This design was run with modified .lib files in place of the original ASAP7 PDK's. Gate delays, capacitances and power were changed (see the excerpt below), so these are not the results of the original ASAP7. The PDK's .lef, .gds and wire RC files are unchanged.

File: src/rtl/pc_pkg.sv
// -----------------------------------------------------------------------------
// pc_pkg
// Shared definitions for the program-counter sequencer:
//   - PCSrc encodings (PC_SEQ .. PC_RET); codes 6 and 7 behave as PC_SEQ
//   - sequencer state enum (ST_RUN, ST_HALT)
//   - the halt opcode and a helper that recognises it
// -----------------------------------------------------------------------------
package pc_pkg;

    localparam logic [2:0] PC_SEQ  = 3'd0;
    localparam logic [2:0] PC_BR   = 3'd1;
    localparam logic [2:0] PC_REG  = 3'd2;
    localparam logic [2:0] PC_JMP  = 3'd3;
    localparam logic [2:0] PC_CALL = 3'd4;
    localparam logic [2:0] PC_RET  = 3'd5;

    localparam logic [5:0] OP_HALT = 6'b111111;

    typedef enum logic {
        ST_RUN  = 1'b0,
        ST_HALT = 1'b1
    } state_e;

    function automatic logic is_halt_op(input logic [31:0] instr);
        return instr[31:26] == OP_HALT;
    endfunction

endpackage

File: src/rtl/pc_sequencer_if.sv
// -----------------------------------------------------------------------------
// pc_sequencer_if
// Bundles the control-unit side of the PC sequencer.
//   master : control unit (drives PCWre, PCSrc, Instruction, A_Data, Trap, Resume)
//   slave  : pc_sequencer  (drives PC, next, EPC, Halted, RasEmpty, RasFull,
//                           plus state/RasCount for observation)
// Handshake: there is no valid/ready pair. PCWre is a level "advance" enable
// sampled on every rising edge; the sequencer is always ready, so an edge with
// PCWre=1 in RUN consumes the current PCSrc/Instruction/A_Data. Trap and Resume
// are level-sampled on the same edges.
// -----------------------------------------------------------------------------
interface pc_sequencer_if #(
    parameter int XLEN      = 32,
    parameter int RAS_DEPTH = 4
);
    import pc_pkg::*;

    localparam int CW = $clog2(RAS_DEPTH) + 1;

    logic            PCWre;
    logic [2:0]      PCSrc;
    logic [31:0]     Instruction;
    logic [XLEN-1:0] A_Data;
    logic            Trap;
    logic            Resume;

    logic [XLEN-1:0] PC;
    logic [XLEN-1:0] next;
    logic [XLEN-1:0] EPC;
    logic            Halted;
    logic            RasEmpty;
    logic            RasFull;
    state_e          state;
    logic [CW-1:0]   RasCount;

    modport master (
        output PCWre, PCSrc, Instruction, A_Data, Trap, Resume,
        input  PC, next, EPC, Halted, RasEmpty, RasFull, state, RasCount
    );

    modport slave (
        input  PCWre, PCSrc, Instruction, A_Data, Trap, Resume,
        output PC, next, EPC, Halted, RasEmpty, RasFull, state, RasCount
    );

endinterface

File: src/rtl/pc_sequencer_ras.sv
// -----------------------------------------------------------------------------
// ret_addr_stack
// Circular return-address stack with a saturating occupancy count.
//   clk, rst_n : clock, asynchronous active-low reset
//   push       : write push_data at the write pointer (overwrites the oldest
//                entry when full; count saturates at RAS_DEPTH)
//   pop        : drop the top entry (ignored when empty)
//   push_data  : address to push
//   top        : most recently pushed live entry
//   empty/full : count == 0 / count == RAS_DEPTH
//   count      : current occupancy
// -----------------------------------------------------------------------------
module ret_addr_stack #(
    parameter int XLEN      = 32,
    parameter int RAS_DEPTH = 4,
    localparam int PW       = $clog2(RAS_DEPTH),
    localparam int CW       = PW + 1
) (
    input  logic            clk,
    input  logic            rst_n,
    input  logic            push,
    input  logic            pop,
    input  logic [XLEN-1:0] push_data,
    output logic [XLEN-1:0] top,
    output logic            empty,
    output logic            full,
    output logic [CW-1:0]   count
);

    logic [XLEN-1:0] mem_q [RAS_DEPTH];
    logic [PW-1:0]   ptr_q;     // next slot to write; top lives at ptr_q-1
    logic [CW-1:0]   cnt_q;
    logic [PW-1:0]   top_idx;

    assign top_idx = ptr_q - PW'(1);
    assign top     = mem_q[top_idx];
    assign empty   = (cnt_q == '0);
    assign full    = (cnt_q == CW'(RAS_DEPTH));
    assign count   = cnt_q;

    // Entry contents need no reset; only pointer and count define validity.
    always_ff @(posedge clk) begin
        if (push) begin
            mem_q[ptr_q] <= push_data;
        end
    end

    // RAS_DEPTH is a power of two, so the pointer wraps naturally; a push
    // into a full stack lands on the oldest entry.
    always_ff @(posedge clk or negedge rst_n) begin
        if (!rst_n) begin
            ptr_q <= '0;
            cnt_q <= '0;
        end else if (push) begin
            ptr_q <= ptr_q + PW'(1);
            if (!full) begin
                cnt_q <= cnt_q + CW'(1);
            end
        end else if (pop && !empty) begin
            ptr_q <= ptr_q - PW'(1);
            cnt_q <= cnt_q - CW'(1);
        end
    end

endmodule

File: src/rtl/pc_sequencer.sv
// -----------------------------------------------------------------------------
// pc_sequencer
// Program-counter sequencer for the multi-cycle CPU: next-PC selection,
// RUN/HALT state machine with resume, trap redirect with EPC capture, and a
// return-address stack for call/return.
//   CLK : clock, all state changes on the rising edge
//   Rst : asynchronous active-low reset
//   bus : pc_sequencer_if.slave (control inputs, PC/next/EPC/status outputs)
// Parameters: XLEN (>= 32), RESET_VEC, TRAP_VEC, RAS_DEPTH (power of 2, >= 2)
// -----------------------------------------------------------------------------
module pc_sequencer
    import pc_pkg::*;
#(
    parameter int              XLEN      = 32,
    parameter logic [XLEN-1:0] RESET_VEC = '0,
    parameter logic [XLEN-1:0] TRAP_VEC  = XLEN'(32'h0000_0100),
    parameter int              RAS_DEPTH = 4
) (
    input  logic            CLK,
    input  logic            Rst,
    pc_sequencer_if.slave   bus
);

    localparam int CW = $clog2(RAS_DEPTH) + 1;

    logic [XLEN-1:0] pc_q;
    logic [XLEN-1:0] epc_q;
    state_e          state_q;
    logic            halted_q;

    logic [XLEN-1:0] pc_d;
    logic [XLEN-1:0] pc_plus4;
    logic [XLEN-1:0] br_off;
    logic [XLEN-1:0] jmp_tgt;
    logic [XLEN-1:0] reg_tgt;
    logic            halt_op;
    logic            advance;
    logic            ras_push;
    logic            ras_pop;
    logic [XLEN-1:0] ras_top;
    logic            ras_empty;
    logic            ras_full;
    logic [CW-1:0]   ras_count;
    logic            unused_a_lsb;

    assign unused_a_lsb = ^bus.A_Data[1:0];

    assign pc_plus4 = pc_q + XLEN'(4);
    assign br_off   = {{(XLEN-18){bus.Instruction[15]}}, bus.Instruction[15:0], 2'b00};
    assign jmp_tgt  = {pc_q[XLEN-1:28], bus.Instruction[25:0], 2'b00};
    assign reg_tgt  = {bus.A_Data[XLEN-1:2], 2'b00};
    assign halt_op  = is_halt_op(bus.Instruction);

    // Next-PC candidate; all sums wrap modulo 2^XLEN.
    always_comb begin
        pc_d = pc_plus4;
        if (!Rst) begin
            pc_d = RESET_VEC;
        end else begin
            case (bus.PCSrc)
                PC_BR:            pc_d = pc_plus4 + br_off;
                PC_REG:           pc_d = reg_tgt;
                PC_JMP, PC_CALL:  pc_d = jmp_tgt;
                PC_RET:           pc_d = ras_empty ? reg_tgt : ras_top;
                default:          pc_d = pc_plus4;
            endcase
        end
    end

    // An advancing edge is the only one that moves PC to pc_d; Trap overrides
    // it, so a push/pop requested in a trap cycle never reaches the stack.
    assign advance  = (state_q == ST_RUN) && bus.PCWre && !halt_op && !bus.Trap;
    assign ras_push = advance && (bus.PCSrc == PC_CALL);
    assign ras_pop  = advance && (bus.PCSrc == PC_RET);

    ret_addr_stack #(
        .XLEN      (XLEN),
        .RAS_DEPTH (RAS_DEPTH)
    ) u_ras (
        .clk       (CLK),
        .rst_n     (Rst),
        .push      (ras_push),
        .pop       (ras_pop),
        .push_data (pc_plus4),
        .top       (ras_top),
        .empty     (ras_empty),
        .full      (ras_full),
        .count     (ras_count)
    );

    always_ff @(posedge CLK or negedge Rst) begin
        if (!Rst) begin
            pc_q     <= RESET_VEC;
            epc_q    <= '0;
            state_q  <= ST_RUN;
            halted_q <= 1'b0;
        end else if (bus.Trap) begin
            epc_q    <= pc_q;
            pc_q     <= TRAP_VEC;
            state_q  <= ST_RUN;
            halted_q <= 1'b0;
        end else begin
            case (state_q)
                ST_RUN: begin
                    if (bus.PCWre) begin
                        if (halt_op) begin
                            state_q  <= ST_HALT;
                            halted_q <= 1'b1;
                        end else begin
                            pc_q <= pc_d;
                        end
                    end
                end
                ST_HALT: begin
                    if (bus.Resume) begin
                        pc_q     <= pc_plus4;
                        state_q  <= ST_RUN;
                        halted_q <= 1'b0;
                    end
                end
                default: begin
                    state_q  <= ST_RUN;
                    halted_q <= 1'b0;
                end
            endcase
        end
    end

    assign bus.PC       = pc_q;
    assign bus.next     = pc_d;
    assign bus.EPC      = epc_q;
    assign bus.Halted   = halted_q;
    assign bus.RasEmpty = ras_empty;
    assign bus.RasFull  = ras_full;
    assign bus.state    = state_q;
    assign bus.RasCount = ras_count;

endmodule

File: src/flat_wrapper.sv
// flat-port wrapper written by rule: the top's interface ports become plain ports
module pc_sequencer_flat import pc_pkg::*;
#(
    parameter int              XLEN      = 32,
    parameter logic [XLEN-1:0] RESET_VEC = '0,
    parameter logic [XLEN-1:0] TRAP_VEC  = XLEN'(32'h0000_0100),
    parameter int              RAS_DEPTH = 4
)
  (CLK, Rst, bus_PCWre, bus_PCSrc, bus_Instruction, bus_A_Data, bus_Trap, bus_Resume, bus_PC, bus_next, bus_EPC, bus_Halted, bus_RasEmpty, bus_RasFull, bus_state, bus_RasCount);
  pc_sequencer_if #(.XLEN(XLEN), .RAS_DEPTH(RAS_DEPTH)) bus_i ();
  input  logic CLK;
  input  logic Rst;
  input wire logic [$bits(bus_i.PCWre)-1:0] bus_PCWre;
  input wire logic [$bits(bus_i.PCSrc)-1:0] bus_PCSrc;
  input wire logic [$bits(bus_i.Instruction)-1:0] bus_Instruction;
  input wire logic [$bits(bus_i.A_Data)-1:0] bus_A_Data;
  input wire logic [$bits(bus_i.Trap)-1:0] bus_Trap;
  input wire logic [$bits(bus_i.Resume)-1:0] bus_Resume;
  output wire logic [$bits(bus_i.PC)-1:0] bus_PC;
  output wire logic [$bits(bus_i.next)-1:0] bus_next;
  output wire logic [$bits(bus_i.EPC)-1:0] bus_EPC;
  output wire logic [$bits(bus_i.Halted)-1:0] bus_Halted;
  output wire logic [$bits(bus_i.RasEmpty)-1:0] bus_RasEmpty;
  output wire logic [$bits(bus_i.RasFull)-1:0] bus_RasFull;
  output wire logic [$bits(bus_i.state)-1:0] bus_state;
  output wire logic [$bits(bus_i.RasCount)-1:0] bus_RasCount;
  assign bus_i.PCWre = bus_PCWre;
  assign bus_i.PCSrc = bus_PCSrc;
  assign bus_i.Instruction = bus_Instruction;
  assign bus_i.A_Data = bus_A_Data;
  assign bus_i.Trap = bus_Trap;
  assign bus_i.Resume = bus_Resume;
  assign bus_PC = bus_i.PC;
  assign bus_next = bus_i.next;
  assign bus_EPC = bus_i.EPC;
  assign bus_Halted = bus_i.Halted;
  assign bus_RasEmpty = bus_i.RasEmpty;
  assign bus_RasFull = bus_i.RasFull;
  assign bus_state = bus_i.state;
  assign bus_RasCount = bus_i.RasCount;
  pc_sequencer #(.XLEN(XLEN), .RESET_VEC(RESET_VEC), .TRAP_VEC(TRAP_VEC), .RAS_DEPTH(RAS_DEPTH)) u_core (.CLK(CLK), .Rst(Rst), .bus(bus_i));
endmodule
File: config.mk
export PLATFORM = asap7
export DESIGN_NAME = pc_sequencer_flat
export DESIGN_NICKNAME = d
export VERILOG_FILES = /design/src/rtl/pc_pkg.sv /design/src/rtl/pc_sequencer_if.sv /design/src/rtl/pc_sequencer_ras.sv /design/src/rtl/pc_sequencer.sv /design/src/flat_wrapper.sv
export SDC_FILE = /design/constraint.sdc
export NUM_CORES = 1
export LEC_CHECK = 0
export BC_NLDM_LIB_FILES = /design/modified/asap7sc7p5t_AO_RVT_FF_nldm_211120.lib /design/modified/asap7sc7p5t_INVBUF_RVT_FF_nldm_220122.lib /design/modified/asap7sc7p5t_OA_RVT_FF_nldm_211120.lib /design/modified/asap7sc7p5t_SIMPLE_RVT_FF_nldm_211120.lib /design/modified/asap7sc7p5t_SEQ_RVT_FF_nldm_220123.lib
export BUFFER_PORTS_ARGS = -buffer_cell BUFx4_ASAP7_75t_R
export CAP_MARGIN = 5
export CELL_PAD_IN_SITES_DETAIL_PLACEMENT = 0
export CELL_PAD_IN_SITES_GLOBAL_PLACEMENT = 1
export CORE_UTILIZATION = 43
export CORNER = BC
export DETAILED_ROUTE_END_ITERATION = 6
export PLACE_DENSITY_LB_ADDON = 0.1
export SLEW_MARGIN = 20
export SYNTH_ARGS = -nofsm -noshare
export SYNTH_HDL_FRONTEND = slang
export SYNTH_HIERARCHICAL = 1
export SYNTH_MINIMUM_KEEP_SIZE = 0
export SYNTH_SLANG_ARGS = --single-unit
File: constraint.sdc
# times in ps, capacitances in fF
create_clock -name CLK -period 1310 [get_ports CLK]
set_input_delay 65.5 -clock CLK [delete_from_list [all_inputs] [get_ports CLK]]
set_output_delay 65.5 -clock CLK [all_outputs]
set_load 0.5 [all_outputs]
File: asap7_excerpts/config.mk
# Excerpt of asap7/config.mk
# The design's config.mk overrides what is set with ?=.
export DONT_USE_CELLS          = *x1p*_ASAP7* *xp*_ASAP7*
export DONT_USE_CELLS          += SDF* ICG*
export MIN_ROUTING_LAYER       ?= M2
export MIN_CLK_ROUTING_LAYER   ?= M4
export MAX_ROUTING_LAYER       ?= M7
File: asap7_excerpts/tech.lef
# Excerpt of asap7/lef/asap7_tech_1x_201209.lef
LAYER M1
  TYPE ROUTING ;
  DIRECTION VERTICAL ;
  PITCH 0.036 ;
  WIDTH 0.018 ;
END M1
LAYER M2
  TYPE ROUTING ;
  DIRECTION HORIZONTAL ;
  WIDTH 0.018 ;
  PITCH 0.045 0.036 ;
END M2
LAYER M3
  TYPE ROUTING ;
  DIRECTION VERTICAL ;
  PITCH 0.036 ;
  WIDTH 0.018 ;
END M3
LAYER M4
  TYPE ROUTING ;
  DIRECTION HORIZONTAL ;
  PITCH 0.048 ;
  WIDTH 0.024 ;
END M4
LAYER M5
  TYPE ROUTING ;
  DIRECTION VERTICAL ;
  PITCH 0.048 ;
  WIDTH 0.024 ;
END M5
LAYER M6
  TYPE ROUTING ;
  DIRECTION HORIZONTAL ;
  PITCH 0.064 ;
  WIDTH 0.032 ;
END M6
LAYER M7
  TYPE ROUTING ;
  DIRECTION VERTICAL ;
  PITCH 0.064 ;
  WIDTH 0.032 ;
  TYPE ROUTING ;
  DIRECTION VERTICAL ;
END M7
# Excerpt of asap7/lef/asap7sc7p5t_28_R_1x_220121a.lef
SITE asap7sc7p5t
  CLASS CORE ;
  SIZE 0.054 BY 0.270 ;
END asap7sc7p5t
File: asap7_excerpts/setRC.tcl
# Excerpt of asap7/setRC.tcl
# kohm/um and fF/um, for estimates until the routed wires are extracted.
set_layer_rc -layer M2 -resistance 4.62311E-02 -capacitance 1.84542E-01
set_layer_rc -layer M3 -resistance 3.63251E-02 -capacitance 1.53955E-01
set_layer_rc -layer M4 -resistance 2.03083E-02 -capacitance 1.89434E-01
set_layer_rc -layer M5 -resistance 1.93005E-02 -capacitance 1.71593E-01
set_layer_rc -layer M6 -resistance 1.18619E-02 -capacitance 1.76146E-01
set_layer_rc -layer M7 -resistance 1.25311E-02 -capacitance 1.47030E-01
set_wire_rc -signal -resistance 3.23151E-02 -capacitance 1.73323E-01
set_wire_rc -clock -resistance 5.13971E-02 -capacitance 1.44549E-01
File: asap7_excerpts/modified/cells.lib
/* modified .lib (not the original values) */
/* An excerpt, not the whole library; the values are the modified ones that the flow read. It holds,
   for a selection of cell families, the type with the most total area after synthesis of run 1. It
   also covers part of the worst setup path after layout of run 1. Delay tables are given for some
   arcs of that path, cut to the rows and columns near its slews and loads. Of an arc's conditions,
   only those that set its delay on the path are kept. The other tables are samples, cut to their
   first index points. All files have the units and conditions of the first. Everything else is left
   out. */
/* /design/modified/asap7sc7p5t_AO_RVT_FF_nldm_211120.lib (modified) */
library (asap7sc7p5t_AO_RVT_FF_nldm_211120) {
  delay_model : table_lookup;
  capacitive_load_unit (1,ff);
  leakage_power_unit : "1pW";
  time_unit : "1ps";
  voltage_unit : "1V";
  nom_voltage : 0.77;
  lu_table_template (delay_template_7x7_x1) {
    variable_1 : input_net_transition;
    variable_2 : total_output_net_capacitance;
  }
  power_lut_template (power_template_7x7_x1) {
    variable_1 : input_transition_time;
    variable_2 : total_output_net_capacitance;
  }
  cell (AO21x1_ASAP7_75t_R) {
    area : 0.08748;
    leakage_power () {
      value : 99.2383;
    }
    pin (Y) {
      direction : output;
      function : "(A1 * A2) + (B)";
      internal_power () {
        related_pin : "B";
        when : "(!A1 * !A2)";
        rise_power (power_template_7x7_x1) {
          index_1 ("5, 10, 20");
          index_2 ("0.72, 1.44, 2.88");
          values ( \
            "0.123317, 0.129119, 0.13415", \
            "0.117396, 0.12217, 0.127377", \
            "0.113929, 0.118256, 0.123756" \
          );
        }
      }
    }
    pin (A1) {
      direction : input;
      capacitance : 0.613808;
    }
    pin (A2) {
      direction : input;
      capacitance : 0.627831;
    }
    pin (B) {
      direction : input;
      capacitance : 0.628118;
    }
  }
  cell (AO32x1_ASAP7_75t_R) {
    area : 0.11664;
    pin (Y) {
      direction : output;
      function : "(A1 * A2 * A3) + (B1 * B2)";
      timing () {
        related_pin : "B1";
        timing_sense : positive_unate;
        timing_type : combinational;
        when : "(A1 * A2 * !A3 * B2)";
        cell_fall (delay_template_7x7_x1) {
          index_1 ("10, 20, 40");
          index_2 ("0.72, 1.44");
          values ( \
            "23.0399, 25.65", \
            "26.3185, 28.9255", \
            "32.3166, 34.9212" \
          );
        }
      }
    }
    pin (A1) {
      direction : input;
      capacitance : 0.550374;
    }
    pin (A2) {
      direction : input;
      capacitance : 0.46504;
    }
    pin (A3) {
      direction : input;
      capacitance : 0.512274;
    }
    pin (B1) {
      direction : input;
      capacitance : 0.48105;
    }
    pin (B2) {
      direction : input;
      capacitance : 0.438658;
    }
  }
}
/* /design/modified/asap7sc7p5t_INVBUF_RVT_FF_nldm_220122.lib (modified) */
library (asap7sc7p5t_INVBUF_RVT_FF_nldm_211120) {
  lu_table_template (delay_template_7x7_x1) {
    variable_1 : input_net_transition;
    variable_2 : total_output_net_capacitance;
  }
  cell (BUFx2_ASAP7_75t_R) {
    area : 0.0729;
    leakage_power () {
      value : 172.218;
    }
    pin (Y) {
      direction : output;
      function : "A";
    }
    pin (A) {
      direction : input;
      capacitance : 0.525108;
    }
  }
  cell (BUFx4_ASAP7_75t_R) {
    area : 0.10206;
    pin (Y) {
      direction : output;
      function : "A";
      timing () {
        related_pin : "A";
        timing_sense : positive_unate;
        timing_type : combinational;
        cell_fall (delay_template_7x7_x1) {
          index_1 ("5, 10, 20");
          index_2 ("2.88, 5.76, 11.52");
          values ( \
            "19.7052, 22.3729, 26.8019", \
            "21.271, 23.9876, 28.4327", \
            "24.8786, 27.5792, 32.0223" \
          );
        }
      }
    }
    pin (A) {
      direction : input;
      capacitance : 0.529589;
    }
  }
  cell (INVx1_ASAP7_75t_R) {
    area : 0.04374;
    leakage_power () {
      value : 36.8563;
    }
    pin (Y) {
      direction : output;
      function : "!A";
      timing () {
        related_pin : "A";
        timing_sense : negative_unate;
        timing_type : combinational;
        cell_rise (delay_template_7x7_x1) {
          index_1 ("5, 10, 20");
          index_2 ("0.72, 1.44, 2.88");
          values ( \
            "5.3025, 7.31871, 11.2668", \
            "6.81146, 9.03558, 12.9658", \
            "8.94693, 11.9012, 16.5565" \
          );
        }
      }
    }
    pin (A) {
      direction : input;
      capacitance : 0.724739;
    }
  }
}
/* /design/modified/asap7sc7p5t_OA_RVT_FF_nldm_211120.lib (modified) */
library (asap7sc7p5t_OA_RVT_FF_nldm_211120) {
  lu_table_template (delay_template_7x7_x1) {
    variable_1 : input_net_transition;
    variable_2 : total_output_net_capacitance;
  }
  cell (OA211x2_ASAP7_75t_R) {
    area : 0.11664;
    pin (Y) {
      direction : output;
      function : "(A1 * B * C) + (A2 * B * C)";
      timing () {
        related_pin : "B";
        timing_sense : positive_unate;
        timing_type : combinational;
        when : "(A1 * A2 * C)";
        cell_fall (delay_template_7x7_x1) {
          index_1 ("5, 10, 20");
          index_2 ("1.44, 2.88, 5.76");
          values ( \
            "41.1691, 45.8042, 53.1669", \
            "43.7187, 48.3485, 55.7281", \
            "48.7543, 53.3907, 60.7732" \
          );
        }
      }
    }
    pin (A1) {
      direction : input;
      capacitance : 0.497873;
    }
    pin (A2) {
      direction : input;
      capacitance : 0.524785;
    }
    pin (B) {
      direction : input;
      capacitance : 0.402056;
    }
    pin (C) {
      direction : input;
      capacitance : 0.41148;
    }
  }
  cell (OA21x2_ASAP7_75t_R) {
    area : 0.10206;
    leakage_power () {
      value : 146.807;
    }
    pin (Y) {
      direction : output;
      function : "(A1 * B) + (A2 * B)";
    }
    pin (A1) {
      direction : input;
      capacitance : 0.568888;
    }
    pin (A2) {
      direction : input;
      capacitance : 0.596611;
    }
    pin (B) {
      direction : input;
      capacitance : 0.585415;
    }
  }
}
/* /design/modified/asap7sc7p5t_SIMPLE_RVT_FF_nldm_211120.lib (modified) */
library (asap7sc7p5t_SIMPLE_RVT_FF_nldm_250407) {
  lu_table_template (delay_template_7x7) {
    variable_1 : input_net_transition;
    variable_2 : total_output_net_capacitance;
  }
  power_lut_template (power_template_7x7) {
    variable_1 : input_transition_time;
    variable_2 : total_output_net_capacitance;
  }
  cell (AND2x2_ASAP7_75t_R) {
    area : 0.08748;
    cell_leakage_power : 150.793;
    leakage_power () {
      value : 150.793;
    }
    pin (Y) {
      direction : output;
      function : "(A * B)";
      timing () {
        related_pin : "A";
        timing_sense : positive_unate;
        timing_type : combinational;
        cell_rise (delay_template_7x7) {
          index_1 ("5, 10, 20");
          index_2 ("1.44, 2.88");
          values ( \
            "16.8588, 19.7455", \
            "17.984, 20.868", \
            "19.9923, 22.8916" \
          );
        }
      }
    }
    pin (A) {
      direction : input;
      capacitance : 0.605114;
    }
    pin (B) {
      direction : input;
      capacitance : 0.617402;
    }
  }
  cell (MAJx2_ASAP7_75t_R) {
    area : 0.13122;
    cell_leakage_power : 158.86;
    leakage_power () {
      value : 158.86;
    }
    pin (Y) {
      direction : output;
      function : "(A * B) + (A * C) + (B * C)";
      timing () {
        related_pin : "A";
        timing_sense : positive_unate;
        timing_type : combinational;
        cell_rise (delay_template_7x7) {
          index_1 ("5, 10");
          index_2 ("1.44, 2.88");
          values ( \
            "24.4489, 28.2314", \
            "26.5738, 30.3505" \
          );
        }
      }
    }
    pin (A) {
      direction : input;
      capacitance : 0.673291;
    }
    pin (B) {
      direction : input;
      capacitance : 1.27571;
    }
    pin (C) {
      direction : input;
      capacitance : 1.0986;
    }
  }
  cell (NAND2x1_ASAP7_75t_R) {
    area : 0.08748;
    cell_leakage_power : 133.632;
    leakage_power () {
      value : 133.632;
    }
    pin (Y) {
      direction : output;
      function : "(!A) + (!B)";
      timing () {
        related_pin : "A";
        timing_sense : negative_unate;
        timing_type : combinational;
        cell_rise (delay_template_7x7) {
          index_1 ("5, 10, 20");
          index_2 ("0.72, 1.44, 2.88");
          values ( \
            "7.83249, 9.85477, 13.7858", \
            "9.48792, 11.5223, 15.4801", \
            "12.4172, 14.8378, 18.9516" \
          );
        }
      }
    }
    pin (A) {
      direction : input;
      capacitance : 0.766076;
    }
    pin (B) {
      direction : input;
      capacitance : 0.76719;
    }
  }
  cell (NOR2x1_ASAP7_75t_R) {
    area : 0.08748;
    cell_leakage_power : 57.3411;
    leakage_power () {
      value : 57.3411;
    }
    pin (Y) {
      direction : output;
      function : "(!A * !B)";
      internal_power () {
        related_pin : "B";
        rise_power (power_template_7x7) {
          index_1 ("5, 10, 20");
          index_2 ("0.72, 1.44");
          values ( \
            "0.524499, 0.536621", \
            "0.511023, 0.521075", \
            "0.508641, 0.513742" \
          );
        }
      }
    }
    pin (A) {
      direction : input;
      capacitance : 0.99139;
    }
    pin (B) {
      direction : input;
      capacitance : 1.00481;
    }
  }
  cell (NOR3x1_ASAP7_75t_R) {
    area : 0.16038;
    pin (Y) {
      direction : output;
      function : "(!A * !B * !C)";
      timing () {
        related_pin : "A";
        timing_sense : negative_unate;
        timing_type : combinational;
        cell_rise (delay_template_7x7) {
          index_1 ("80, 160");
          index_2 ("5.76, 11.52");
          values ( \
            "49.3168, 73.2895", \
            "62.6589, 93.9467" \
          );
        }
      }
    }
    pin (A) {
      direction : input;
      capacitance : 1.30606;
    }
    pin (B) {
      direction : input;
      capacitance : 1.27081;
    }
    pin (C) {
      direction : input;
      capacitance : 1.23505;
    }
  }
  cell (OR2x2_ASAP7_75t_R) {
    area : 0.08748;
    cell_leakage_power : 120.683;
    leakage_power () {
      value : 120.683;
    }
    pin (Y) {
      direction : output;
      function : "(A) + (B)";
    }
    pin (A) {
      direction : input;
      capacitance : 0.48226;
    }
    pin (B) {
      direction : input;
      capacitance : 0.480515;
    }
  }
  cell (OR4x1_ASAP7_75t_R) {
    area : 0.10206;
    pin (Y) {
      direction : output;
      function : "(A) + (B) + (C) + (D)";
      timing () {
        related_pin : "A";
        timing_sense : positive_unate;
        timing_type : combinational;
        cell_fall (delay_template_7x7) {
          index_1 ("10, 20, 40, 80, 160, 320");
          index_2 ("0.72, 1.44, 2.88, 5.76, 11.52, 23.04");
          values ( \
            "37.536, 42.286, 50.0389, 63.1056, 86.4067, 130.848", \
            "41.9988, 46.7257, 54.4706, 67.548, 90.8493, 135.293", \
            "50.0465, 54.94, 62.8242, 76.0493, 99.3873, 143.871", \
            "62.1317, 66.9864, 74.8461, 88.2567, 112.101, 156.987", \
            "80.8262, 85.933, 94.0064, 107.457, 131.176, 176.134", \
            "111.033, 116.569, 125.286, 139.054, 162.773, 207.59" \
          );
        }
      }
    }
    pin (A) {
      direction : input;
      capacitance : 0.551821;
    }
    pin (B) {
      direction : input;
      capacitance : 0.515462;
    }
    pin (C) {
      direction : input;
      capacitance : 0.514361;
    }
    pin (D) {
      direction : input;
      capacitance : 0.529572;
    }
  }
  cell (TIEHIx1_ASAP7_75t_R) {
    area : 0.04374;
    cell_leakage_power : 1.00322;
    leakage_power () {
      value : 1.00322;
    }
    pin (H) {
      direction : output;
      function : "1";
    }
  }
  cell (XNOR2x2_ASAP7_75t_R) {
    area : 0.16038;
    cell_leakage_power : 368.932;
    leakage_power () {
      value : 368.932;
    }
    pin (Y) {
      direction : output;
      function : "(A * B) + (!A * !B)";
      timing () {
        related_pin : "B";
        timing_sense : negative_unate;
        timing_type : combinational;
        when : "!A";
        cell_fall (delay_template_7x7) {
          index_1 ("80, 160, 320");
          index_2 ("5.76, 11.52, 23.04");
          values ( \
            "59.1625, 69.8453, 89.6922", \
            "66.2048, 76.9077, 96.7818", \
            "74.8699, 85.599, 105.52" \
          );
        }
      }
    }
    pin (A) {
      direction : input;
      capacitance : 1.12553;
    }
    pin (B) {
      direction : input;
      capacitance : 1.05491;
    }
  }
}
/* /design/modified/asap7sc7p5t_SEQ_RVT_FF_nldm_220123.lib (modified) */
library (asap7sc7p5t_SEQ_RVT_FF_nldm_220123) {
  lu_table_template (delay_template_7x7) {
    variable_1 : input_net_transition;
    variable_2 : total_output_net_capacitance;
  }
  power_lut_template (passive_power_template_7x1) {
    variable_1 : input_transition_time;
  }
  cell (DFFASRHQNx1_ASAP7_75t_R) {
    area : 0.37908;
    pin (QN) {
      direction : output;
      function : "IQN";
      timing () {
        related_pin : "CLK";
        timing_sense : non_unate;
        timing_type : rising_edge;
        cell_fall (delay_template_7x7) {
          index_1 ("10, 20");
          index_2 ("11.52, 23.04");
          values ( \
            "108.721, 149.73", \
            "112.868, 153.87" \
          );
        }
      }
    }
    pin (CLK) {
      direction : input;
      capacitance : 0.377364;
    }
    pin (D) {
      direction : input;
      capacitance : 0.467572;
    }
    pin (RESETN) {
      direction : input;
      capacitance : 0.602182;
    }
    pin (SETN) {
      direction : input;
      capacitance : 0.873345;
    }
    ff (IQN,IQNN) {
      clear : "!SETN";
      clocked_on : "CLK";
      next_state : "!D";
      preset : "!RESETN";
    }
  }
  cell (DFFHQNx1_ASAP7_75t_R) {
    area : 0.2916;
    leakage_power () {
      value : 265.228;
    }
    pin (QN) {
      direction : output;
      function : "IQN";
    }
    pin (CLK) {
      direction : input;
      capacitance : 0.391508;
      internal_power () {
        when : "(!D * !QN)";
        fall_power (passive_power_template_7x1) {
          index_1 ("5, 10, 20");
          values ( \
            "0.562052, 0.557515, 0.553478" \
          );
        }
      }
    }
    pin (D) {
      direction : input;
      capacitance : 0.466012;
    }
    ff (IQN,IQNN) {
      clocked_on : "CLK";
      next_state : "!D";
    }
  }
}
# results with the modified .lib
-- The excerpt's cells in the synthesized netlist of run 1
- instances and area (cell type ; count ; total area (µm²)):
    DFFHQNx1 ; 128 ; 37.325
    DFFASRHQNx1 ; 71 ; 26.915
    AO21x1 ; 249 ; 21.783
    NOR2x1 ; 169 ; 14.784
    XNOR2x2 ; 55 ; 8.821
    OA21x2 ; 81 ; 8.267
    NAND2x1 ; 92 ; 8.048
    OA211x2 ; 60 ; 6.998
    INVx1 ; 138 ; 6.036
    BUFx2 ; 65 ; 4.738
    AND2x2 ; 52 ; 4.549
    OR2x2 ; 48 ; 4.199
    OR4x1 ; 22 ; 2.245
    NOR3x1 ; 13 ; 2.085
    AO32x1 ; 15 ; 1.750
    MAJx2 ; 5 ; 0.656
    BUFx4 ; 1 ; 0.102
    TIEHIx1 ; 2 ; 0.087
    types not in the excerpt (39) ; 365 ; 46.685
    total ; 1631 ; 206.074

-- Slew, load and delay along the final worst setup path of run 1
Extracted parasitics: loads include the wires, and delays are computed at the effective capacitance, not at the whole load.
- kind: register -> output
- launch clock arrival: 63.5 ps
- arcs (cell type ; pins ; transitions ; wire delay to the input (ps) ; slew at the input (ps) ; fanout ; load capacitance (fF) ; arc delay (ps) ; arrival at the output (ps)):
    DFFASRHQNx1 ; CLK->QN ; rise->fall ; 0.0 ; 11.4 ; 17 ; 16.08 ; 121.3 ; 184.9
    OR4x1 ; A->Y ; fall->fall ; 1.6 ; 142.4 ; 15 ; 15.47 ; 140.6 ; 327.0
    NOR3x1 ; A->Y ; fall->rise ; 3.6 ; 144.6 ; 11 ; 9.93 ; 80.7 ; 411.4
    XNOR2x2 ; B->Y ; rise->fall ; 1.0 ; 124.5 ; 8 ; 7.17 ; 64.8 ; 477.2
    AO32x1 ; B1->Y ; fall->fall ; 1.0 ; 37.7 ; 2 ; 1.39 ; 34.0 ; 512.2
    AO222x2 ; B1->Y ; fall->fall ; 0.2 ; 13.1 ; 1 ; 0.51 ; 31.0 ; 543.4
    OA211x2 ; B->Y ; fall->fall ; 0.0 ; 9.7 ; 5 ; 3.92 ; 50.7 ; 594.1
    OR4x1 ; A->Y ; fall->fall ; 0.3 ; 28.8 ; 1 ; 0.57 ; 44.5 ; 638.9
    OA211x2 ; B->Y ; fall->fall ; 0.1 ; 15.1 ; 2 ; 1.96 ; 47.9 ; 686.9
    OA211x2 ; A1->Y ; fall->fall ; 0.1 ; 22.2 ; 1 ; 0.59 ; 39.2 ; 726.2
    OR3x2 ; A->Y ; fall->fall ; 0.0 ; 14.6 ; 2 ; 2.06 ; 43.7 ; 769.9
    BUFx4 ; A->Y ; fall->fall ; 0.3 ; 19.6 ; 1 ; 0.72 ; 22.7 ; 792.9
- arrival time: 792.9 ps
- required time: 1244.5 ps
- setup slack: 451.6 ps

# results with the modified .lib
==> metrics.cfg, run 1 <==
[drt]
drc_errors = 0
drtIter0Drc = 372
drt_pass1_iterations = 4
routed_wl_microns = 5425
drt-vias-per-instance = 8.006
post_drt_wl_per_cell_microns = 2.776
vias = 15640
ant_nets = 0

[logic_synthesis]
synth_fa_ha_area_share_pct = 0.4174
synth_compound_area_share_pct = 31.47
synth-simple-area-share_pct = 22.97
yosys_warnings = 34
yosysSeqAreaShare_pct = 31.17
synth_xor_area_share_pct = 4.832
synth_flop_cell = DFFHQNx1
synth_cell_types = 57
async_flop_share_pct = 35.68
synth_comb_area_leader = compound AO/OA/AOI/OAI gates
syn_area_sq_um = 206.1
netlist_instances = 1631
avgSynthCellArea_sq_um = 0.1263
synth_seq_cells = 199

[pwr]
power_density_nw_per_um2 = 4582
peakVddDrop_mv = 1.583
p_leak_uw = 0.2214

[sta]
rsz0062_at_grt = false
hold_ws_ps = 7.406
drv_slew = 0
fin_crit_ps = 858.4
tightest_slew_ps = 211.4
clock_skew_ps = 9.056
finalCritPeriodShare_pct = 65.53
slew_headroom_pct = 33.95
finalSetupViolations = 0
hold_viol = 0
fin_tns_setup_ps = 0
max_freq_mhz = 1165

[place]
placed_cells = 1913
hpwl_microns = 3800
place.gp.congestion = 0.5807
io_buffer_count = 172
dpl-instance-area_sq_um = 219.6

[global_routing]
grt_util_all_layers_pct = 11.30
grt_pass1_vias = 13410
grt_max_degree = 101
overflow = 0
grt_pass1_wl_microns = 7898

[clock_tree]
cts_tree = built
clk-insertion-delay-late_ps = 66
post-cts-setup-buffers = 0
cts_root_buf = BUFx8
htreeDepth = 4
cts_made_buffers = 17
clockBufferDepth = 2
cts_sinks = 199
clk_pin_slew_worst_paths_ps = 14

[worst_setup_path]
cp.required_ps = 1245
cp.arrival_ps = 793
start_kind = register
r2r_slack_ps = 568
crit_path_end_kind = output port
path_max_fanout = 17
criticalPathCategory = reg -> out

[finish]
design_area_sq_um = 229.8
antennaDiodeCount = 0
fin_nets = 1854
instances_no_fill = 1954
drive_gt1_share_pct = 33.17
fin_util_pct = 48.76
area.growth.synth_to_final_pct = 11.49

[die]
dieArea_sq_um = 570.8
dieHeight_microns = 23.89
core_area_sq_um = 471.2
dieWidth_microns = 23.89
rows = 80
initial_core_util_pct = 43.73
ios = 175

[run]
max-cap-violations = 0

[run_status]
status = complete, no violations

[hold_path]
hp-class = in -> async

==> synth_stat cells, types with 33 or more instances <==
cell type    instances  area [sq um]
OAI21x1             50         5.832
BUFx2               65         4.739
OA211x2             60         6.998
AND3x1              44         3.849
AO21x1             249         21.78
NOR2x1             169         14.78
DFFHQNx1           128         37.32
OR2x2               48         4.199
NAND2x1             92         8.048
DFFASRHQNx1         71         26.91
XNOR2x2             55         8.821
OA21x2              81         8.267
INVx1              138         6.036
OR3x1               33         2.887
AND2x2              52         4.549
==> per-stage QoR <==
stage          setup WS (ps)  total power (uW)
6_report               451.6              1053
5_1_grt                428.4              1092
4_1_cts                451.8              1055
3_5_place_dp           526.8             787.9
3_3_place_gp           527.8             786.1
2_1_floorplan          720.3             727.2
==> critical path, cell delays in order, from the launching register on <==
cell and delay [ps]:
DFFASRHQNx1 121, OR4x1 141, NOR3x1 81, XNOR2x2 65, AO32x1 34, AO222x2 31, OA211x2 51, OR4x1 45
OA211x2 48, OA211x2 39, OR3x2 44, BUFx4 23
==> repair_timing <==
item,CTS,global route
endpoints found under the setup margin,0,0
gates resized for setup,0,0
hold buffers,1,0
hold endpoints to repair,3,0
==> logic make-up (layout without fill, tap and decap cells) <==
logic type	Yosys count	in the layout
AOI/OAI and AO/OA	583	583
and+or+nand+nor	511	511
buffers and inverters	268	362
DFF	199	199
xor gates and xnor gates	62	62
adders and majority gates	6	6
other	2	71
==> area by class of cell <==
class / count / area, sq um
tie: 71 / 3.106
multi-input combinational: 1162 / 123.1
tap: 160 / 4.666
timing repair buffer: 187 / 20.66
clock buffer: 20 / 5.919
sequential: 199 / 64.24
inverter: 143 / 6.371
fill: 2497 / 241.5
clock inverter: 12 / 1.720
==> path summary, 6_finish.rpt <==
check                                         startpoint                        to  cells after the start
worst max-delay path                    u_core/bus.PC[2]              bus_next[18]                     11
worst min register to register  u_core/u_ras/mem_q[0][6]  u_core/u_ras/mem_q[0][6]                      2
worst min-delay path                                 Rst          u_core/bus.PC[0]                      2
max in group asynchronous                            Rst        u_core/bus.EPC[12]                      3
min in group CLK                              bus_Resume         u_core/bus.Halted                      3
worst max register to register          u_core/bus.PC[2]         u_core/bus.PC[18]                     11
==> power breakdown <==
group	total (uW)	internal [uW]	switching (uW)
Combinational	453	261	192
Clock	267	175	91.6
Sequential	333	272	60.5
Total	1050	708	344
==> sequential cells by signal, summed over array words and instances, names as in the netlist <==
name,flops
u_core/bus.Halted,1
u_core/u_ras/ptr_q,2
u_core/u_ras/count,3
u_core/bus.PC,32
u_core/bus.state,1
u_core/bus.EPC,32
u_core/u_ras/mem_q,128
==> layout by cell type, fill, tap and decap left out, types with 23 or more instances in the layout <==
cell	n
OR2x2	48
OA21x2	81
AND3x1	40
AO221x1	32
NOR2x1	169
INVx1	138
AO21x1	249
BUFx16f	23
OA211x2	60
XNOR2x2	55
NAND2x1	92
DFFASRHQNx1	71
OAI21x1	50
DFFHQNx1	128
BUFx4	172
OR3x1	33
AND2x2	52
TIEHIx1	71
==> per-layer routing <==
metal | track usage (%) | wire length [microns]
M6 | 0 | 0
M2 | 29.23 | 2413
M4 | 3.139 | 413
M5 | 2.594 | 145
M3 | 20.58 | 2452
M7 | 0 | 0
No activity file was read; power rests on OpenSTA's default activity.
==> run 2: changes to the inputs <==
==> constraint.sdc (replaced) <==
# times in ps, capacitances in fF
create_clock -name CLK -period 780 [get_ports CLK]
set_input_delay 39 -clock CLK [delete_from_list [all_inputs] [get_ports CLK]]
set_output_delay 39 -clock CLK [all_outputs]
set_load 0.5 [all_outputs]
# results with the modified .lib
==> metrics.cfg, run 2 (synthesis gave the netlist of run 1 again) <==
[hold_path]
whs_path_depth = 3
hp-class = in -> reg

[drt]
drc_errors = 0
routedLengthm2_microns = 2401
post_drt_wl_per_cell_microns = 2.786
drt-vias-per-instance = 8.035
highest_layer = M5
routed_wl_microns = 5467
wl_m3_microns = 2474
vias = 15770
drt_pass1_iterations = 4
drtIter0Drc = 336
wl_m4_microns = 430
ant_nets = 0

[finish]
largest_reg_flops = 128
antennaDiodeCount = 0
fill_cells = 2530
area.growth.synth_to_final_pct = 11.69
drive_gt1_share_pct = 33.35
fin_util_pct = 48.85
largest-register = u_core/u_ras/mem_q
mostFrequentLayoutCells = AO21x1, BUFx4, NOR2x1
layout_commonest_cell = AO21x1
fin_nets = 1862

[place]
pre_cts_ws_ps = 113.8
hpwl_microns = 3846
place.gp.congestion = 0.5807
io_buffer_count = 172

[die]
dieWidth_microns = 23.89
core_area_sq_um = 471.2
initial_core_util_pct = 43.73
dieHeight_microns = 23.89
ios = 175
rows = 80
dieArea_sq_um = 570.8

[sta]
drv_slew = 0
hold_ws_ps = 5.953
clock_skew_ps = 8.167
rsz0062_at_grt = false
finalSetupViolations = 0
slew_headroom_pct = 27.65
fin_tns_setup_ps = 0
setup_ws_ps = 34.43
fin_crit_ps = 745.6
tightest_slew_ps = 231.5
max_freq_mhz = 1341
finalCritPeriodShare_pct = 95.59
hold_viol = 0

[worst_setup_path]
criticalPathCategory = reg -> out
cp.arrival_ps = 707
reg2reg_depth = 11
start_kind = register
crit_path_end_kind = output port
path_max_fanout = 15
cp.required_ps = 741

[clock_tree]
clk-insertion-delay-late_ps = 65
post-cts-setup-buffers = 0
cts_sinks = 199
clockBufferDepth = 2
cts_made_buffers = 17
htreeDepth = 4
clk_pin_slew_worst_paths_ps = 12
cts_tree = built
cts_root_buf = BUFx8

[pwr]
p_int_uw = 1195
peakVddDrop_mv = 2.832
power_density_nw_per_um2 = 7682
power.total_uw = 1768
power_frac_comb_pct = 43.1
clkPwrFrac_pct = 25.2
p_switching_uw = 572.8
seq_power_share_pct = 31.7
swShare_pct = 32.39
p_leak_uw = 0.2237

[global_routing]
grt_pass1_vias = 13400
overflow = 0
grt_pass1_wl_microns = 7925
grt_util_all_layers_pct = 11.35
grt_max_degree = 83

[run]
max-cap-violations = 0

[run_status]
status = complete, no violations

[run 2: changes by cell type in the layout (fill, tap and decap cells not counted), sizes merged]
cell	previous run	this run
BUF	207	215
INV	152	154
CKINVDC	3	1
[run 2: what timing repair did]
action                                 4_1_cts  5_1_grt
setup endpoints to repair                    0        0
resized for setup                            0        0
hold buffers                                 2        0
endpoints found under the hold margin       16        0
[run 2: power groups by stage]
stage	clock [uW]	sequential [uW]	combinational, uW
2_1_floorplan	0	553	668
3_3_place_gp	0	567	755
3_5_place_dp	0	567	757
4_1_cts	452	560	761
5_1_grt	466	568	798
6_report	446	560	762
[run 2: per-layer routing]
metal | GRT usage (%) | up-vias
M1 | - | 5931
M6 | 0 | 0
M7 | 0 | -
M2 | 29.38 | 8825
M3 | 20.94 | 867
M5 | 2.863 | 0
M4 | 2.551 | 142
[run 2: worst max-delay path, stage by stage (launching register included)]
cell and delay (ps):
DFFASRHQNx1 88, OR5x1 98, OR3x1 85, OR4x1 72, XNOR2x2 36, INVx1 41, NOR3x1 36, OA21x2 41
AO21x1 19, XNOR2x2 31, AO21x1 16, OA211x2 44, BUFx4 24
[run 2: area by class of cell]
| class | instances | area, sq um | share of cell area, % |
|---|---|---|---|
| clock buffers | 20 | 5.963 | 2.591 |
| clock inverters | 12 | 1.239 | 0.5384 |
| inverters | 143 | 6.371 | 2.768 |
| multi-input cells | 1162 | 123.1 | 53.47 |
| flip-flops and latches | 199 | 64.24 | 27.91 |
| well taps | 160 | 4.666 | 2.027 |
| tie cells | 71 | 3.106 | 1.349 |
| repair buffers | 195 | 21.52 | 9.349 |
[run 2: path summary, 6_finish.rpt]
| kind | startpoint | slack [ps] | to |
|---|---|---|---|
| min | bus_Resume | 6 | u_core/bus.Halted |
| min reg2reg | u_core/u_ras/mem_q[0][7] | 66 | u_core/u_ras/mem_q[0][7] |
| min in group asynchronous | Rst | 21 | u_core/u_ras/count[0] |
| max in group asynchronous | Rst | 679 | u_core/bus.PC[6] |
| max reg2reg | u_core/bus.PC[8] | 128 | u_core/bus.PC[18] |
| max | u_core/bus.PC[6] | 34 | bus_next[25] |
[run 2: metrics by stage]
step,cells,instance area (sq um)
6_report,1962,230.2
5_1_grt,1962,230.2
4_1_cts,1954,227.6
3_5_place_dp,1920,220.3
3_3_place_gp,1920,220.3
2_1_floorplan,1700,209.1
==> run 3: changes to the inputs <==
--- a/config.mk
+++ b/config.mk
@@ -14,6 +14,7 @@
 export CORNER = BC
 export DETAILED_ROUTE_END_ITERATION = 6
 export PLACE_DENSITY_LB_ADDON = 0.1
+export REMOVE_ABC_BUFFERS = 1
 export SLEW_MARGIN = 20
 export SYNTH_ARGS = -nofsm -noshare
 export SYNTH_HDL_FRONTEND = slang
# results with the modified .lib
==> metrics.cfg, run 3 (synthesis gave the netlist of run 1 again) <==
[finish]
antennaDiodeCount = 0
multi_input_area_sq_um = 123.1
seqCellArea_sq_um = 64.24
fin_util_pct = 48.43
fill_cells = 2559
fin_nets = 1864
drive_gt1_share_pct = 33.54
mostFrequentLayoutCells = AO21x1, BUFx4, NOR2x1
largest_reg_flops = 128
layout_commonest_cell = AO21x1
largest-register = u_core/u_ras/mem_q
area.growth.synth_to_final_pct = 10.75

[sta]
tightest_slew_ps = 226.9
finalSetupViolations = 0
fin_crit_ps = 727.8
clock_skew_ps = 6.551
finalCritPeriodShare_pct = 93.31
drv_slew = 0
hold_viol = 0
max_freq_mhz = 1374
slew_headroom_pct = 29.08
rsz0062_at_grt = false
fin_tns_setup_ps = 0

[drt]
drt-vias-per-instance = 8.230
ant_nets = 0
post_drt_wl_per_cell_microns = 2.916
drc_errors = 0
drt_pass1_iterations = 4
drtIter0Drc = 367
vias = 16160
routed_wl_microns = 5727

[worst_setup_path]
critPathMaxStageDelay_ps = 101
path_max_fanout = 15
path_delay_family = simple AND/OR/NAND/NOR gates
criticalPathCategory = reg -> out
crit_slowest_cell = DFFASRHQNx1
crit_path_end_kind = output port
reg2reg_depth = 12
path_cells = OR5x1, OR3x1, OR4x1, XNOR2x2, INVx1, OR4x1, AND2x2, AO21x1, XNOR2x2, AO21x1, OA211x2, BUFx4
cp.arrival_ps = 689
r2r_slack_ps = 145
cp_num_buf_inv = 2
regToRegStartpoint = u_core/bus.PC[10]
r2r-end = u_core/bus.PC[29]
start_kind = register
cp.required_ps = 741

[clock_tree]
cts_root_buf = BUFx8
clk-insertion-delay-late_ps = 64
cts_tree = built
cts_made_buffers = 17
clk_pin_slew_worst_paths_ps = 10
clockBufferDepth = 2
htreeDepth = 4
ctsResizeCount = 0
cts_sinks = 199

[global_routing]
grt_pass1_vias = 13880
overflow = 0
grt_max_degree = 101
grt_util_all_layers_pct = 12.02
grt_pass1_wl_microns = 8290

[die]
dieWidth_microns = 23.89
core_area_sq_um = 471.2
dieArea_sq_um = 570.8
rows = 80
dieHeight_microns = 23.89
ios = 175
initial_core_util_pct = 43.73

[hold_path]
whs_endpoint = u_core/bus.Halted
hp-class = in -> reg
hp-start = bus_Resume
whs_path_depth = 3

[pwr]
p_leak_uw = 0.2184
peakVddDrop_mv = 3.516
power_density_nw_per_um2 = 7756

[run_status]
status = complete, no violations

[place]
place.gp.congestion = 0.6043
io_buffer_count = 172
hpwl_microns = 3869

[run]
max-cap-violations = 0

[run 3: cell count changes in the layout (fill, tap and decap cells not counted), moves of 3 or more]
cell	previous run	this run
BUFx16f	24	16
BUFx2	3	8
BUFx3	11	22
INVx2	4	7
INVx5	3	0
[run 3: area by class of cell]
type | count | area share [%]
timing repair buffer | 197 | 8.663
tap | 160 | 2.044
clock inverter | 5 | 0.1405
inverter | 143 | 2.792
clock buffer | 27 | 2.926
sequential | 199 | 28.15
tie | 71 | 1.361
multi-input combinational | 1162 | 53.93
[run 3: worst max-delay path by stage]
stage                                from                  endpoint  slack, ps  cells past startpoint
global route             u_core/bus.PC[4]              bus_next[25]         36                     13
global placement        u_core/bus.PC[10]              bus_next[25]        131                     12
CTS                      u_core/bus.PC[4]              bus_next[25]         55                     13
floorplan           u_core/u_ras/ptr_q[0]  u_core/u_ras/mem_q[1][0]         64                      4
finish                  u_core/bus.PC[10]              bus_next[25]         52                     12
detailed placement       u_core/bus.PC[4]              bus_next[25]        128                     13
[run 3: power by group]
part | internal, uW | leakage [uW] | switching [uW]
combinational | 441 | 0.160 | 326
clock | 311 | 0.0132 | 134
sequential | 457 | 0.0454 | 100
total | 1210 | 0.218 | 561
[run 3: worst min-delay path, delay by kind of cell]
| kind | cells | cell delay, ps |
|---|---|---|
| simple gates | 1 | 8 |
| compound gates | 1 | 24 |
| buf+inv | 1 | 16 |
[run 3: routing by layer]
metal / global-route usage (%) / wire, microns / vias to the layer above / part of all wire [%]
M4: 3.822 / 560 / 100 / 9.8
M2: 30.96 / 2504 / 9078 / 44
M1: - / - / 5936 / -
M3: 21.86 / 2537 / 1049 / 44
M7: 0 / 0 / - / 0
M6: 0 / 0 / 0 / 0
M5: 2.445 / 124 / 0 / 2.2
[run 3: per-stage QoR]
step / setup slack (ps) / hold slack, ps / total power, uW / instances / instance area, sq um
floorplan: 64.06 / 13.98 / 1210 / 1575 / 196.7
global placement: 131.1 / 41.41 / 1321 / 1930 / 221.1
detailed placement: 127.7 / 41.75 / 1326 / 1930 / 221.1
CTS: 54.76 / 2.979 / 1775 / 1964 / 228.2
global route: 36.49 / 5.367 / 1831 / 1964 / 228.2
finish: 52.21 / 6.988 / 1770 / 1964 / 228.2
[run 3: timing repair]
item / CTS / global route
endpoints found under the hold margin: 33 / 0
setup buffers: 0 / 0
hold buffers: 2 / 0
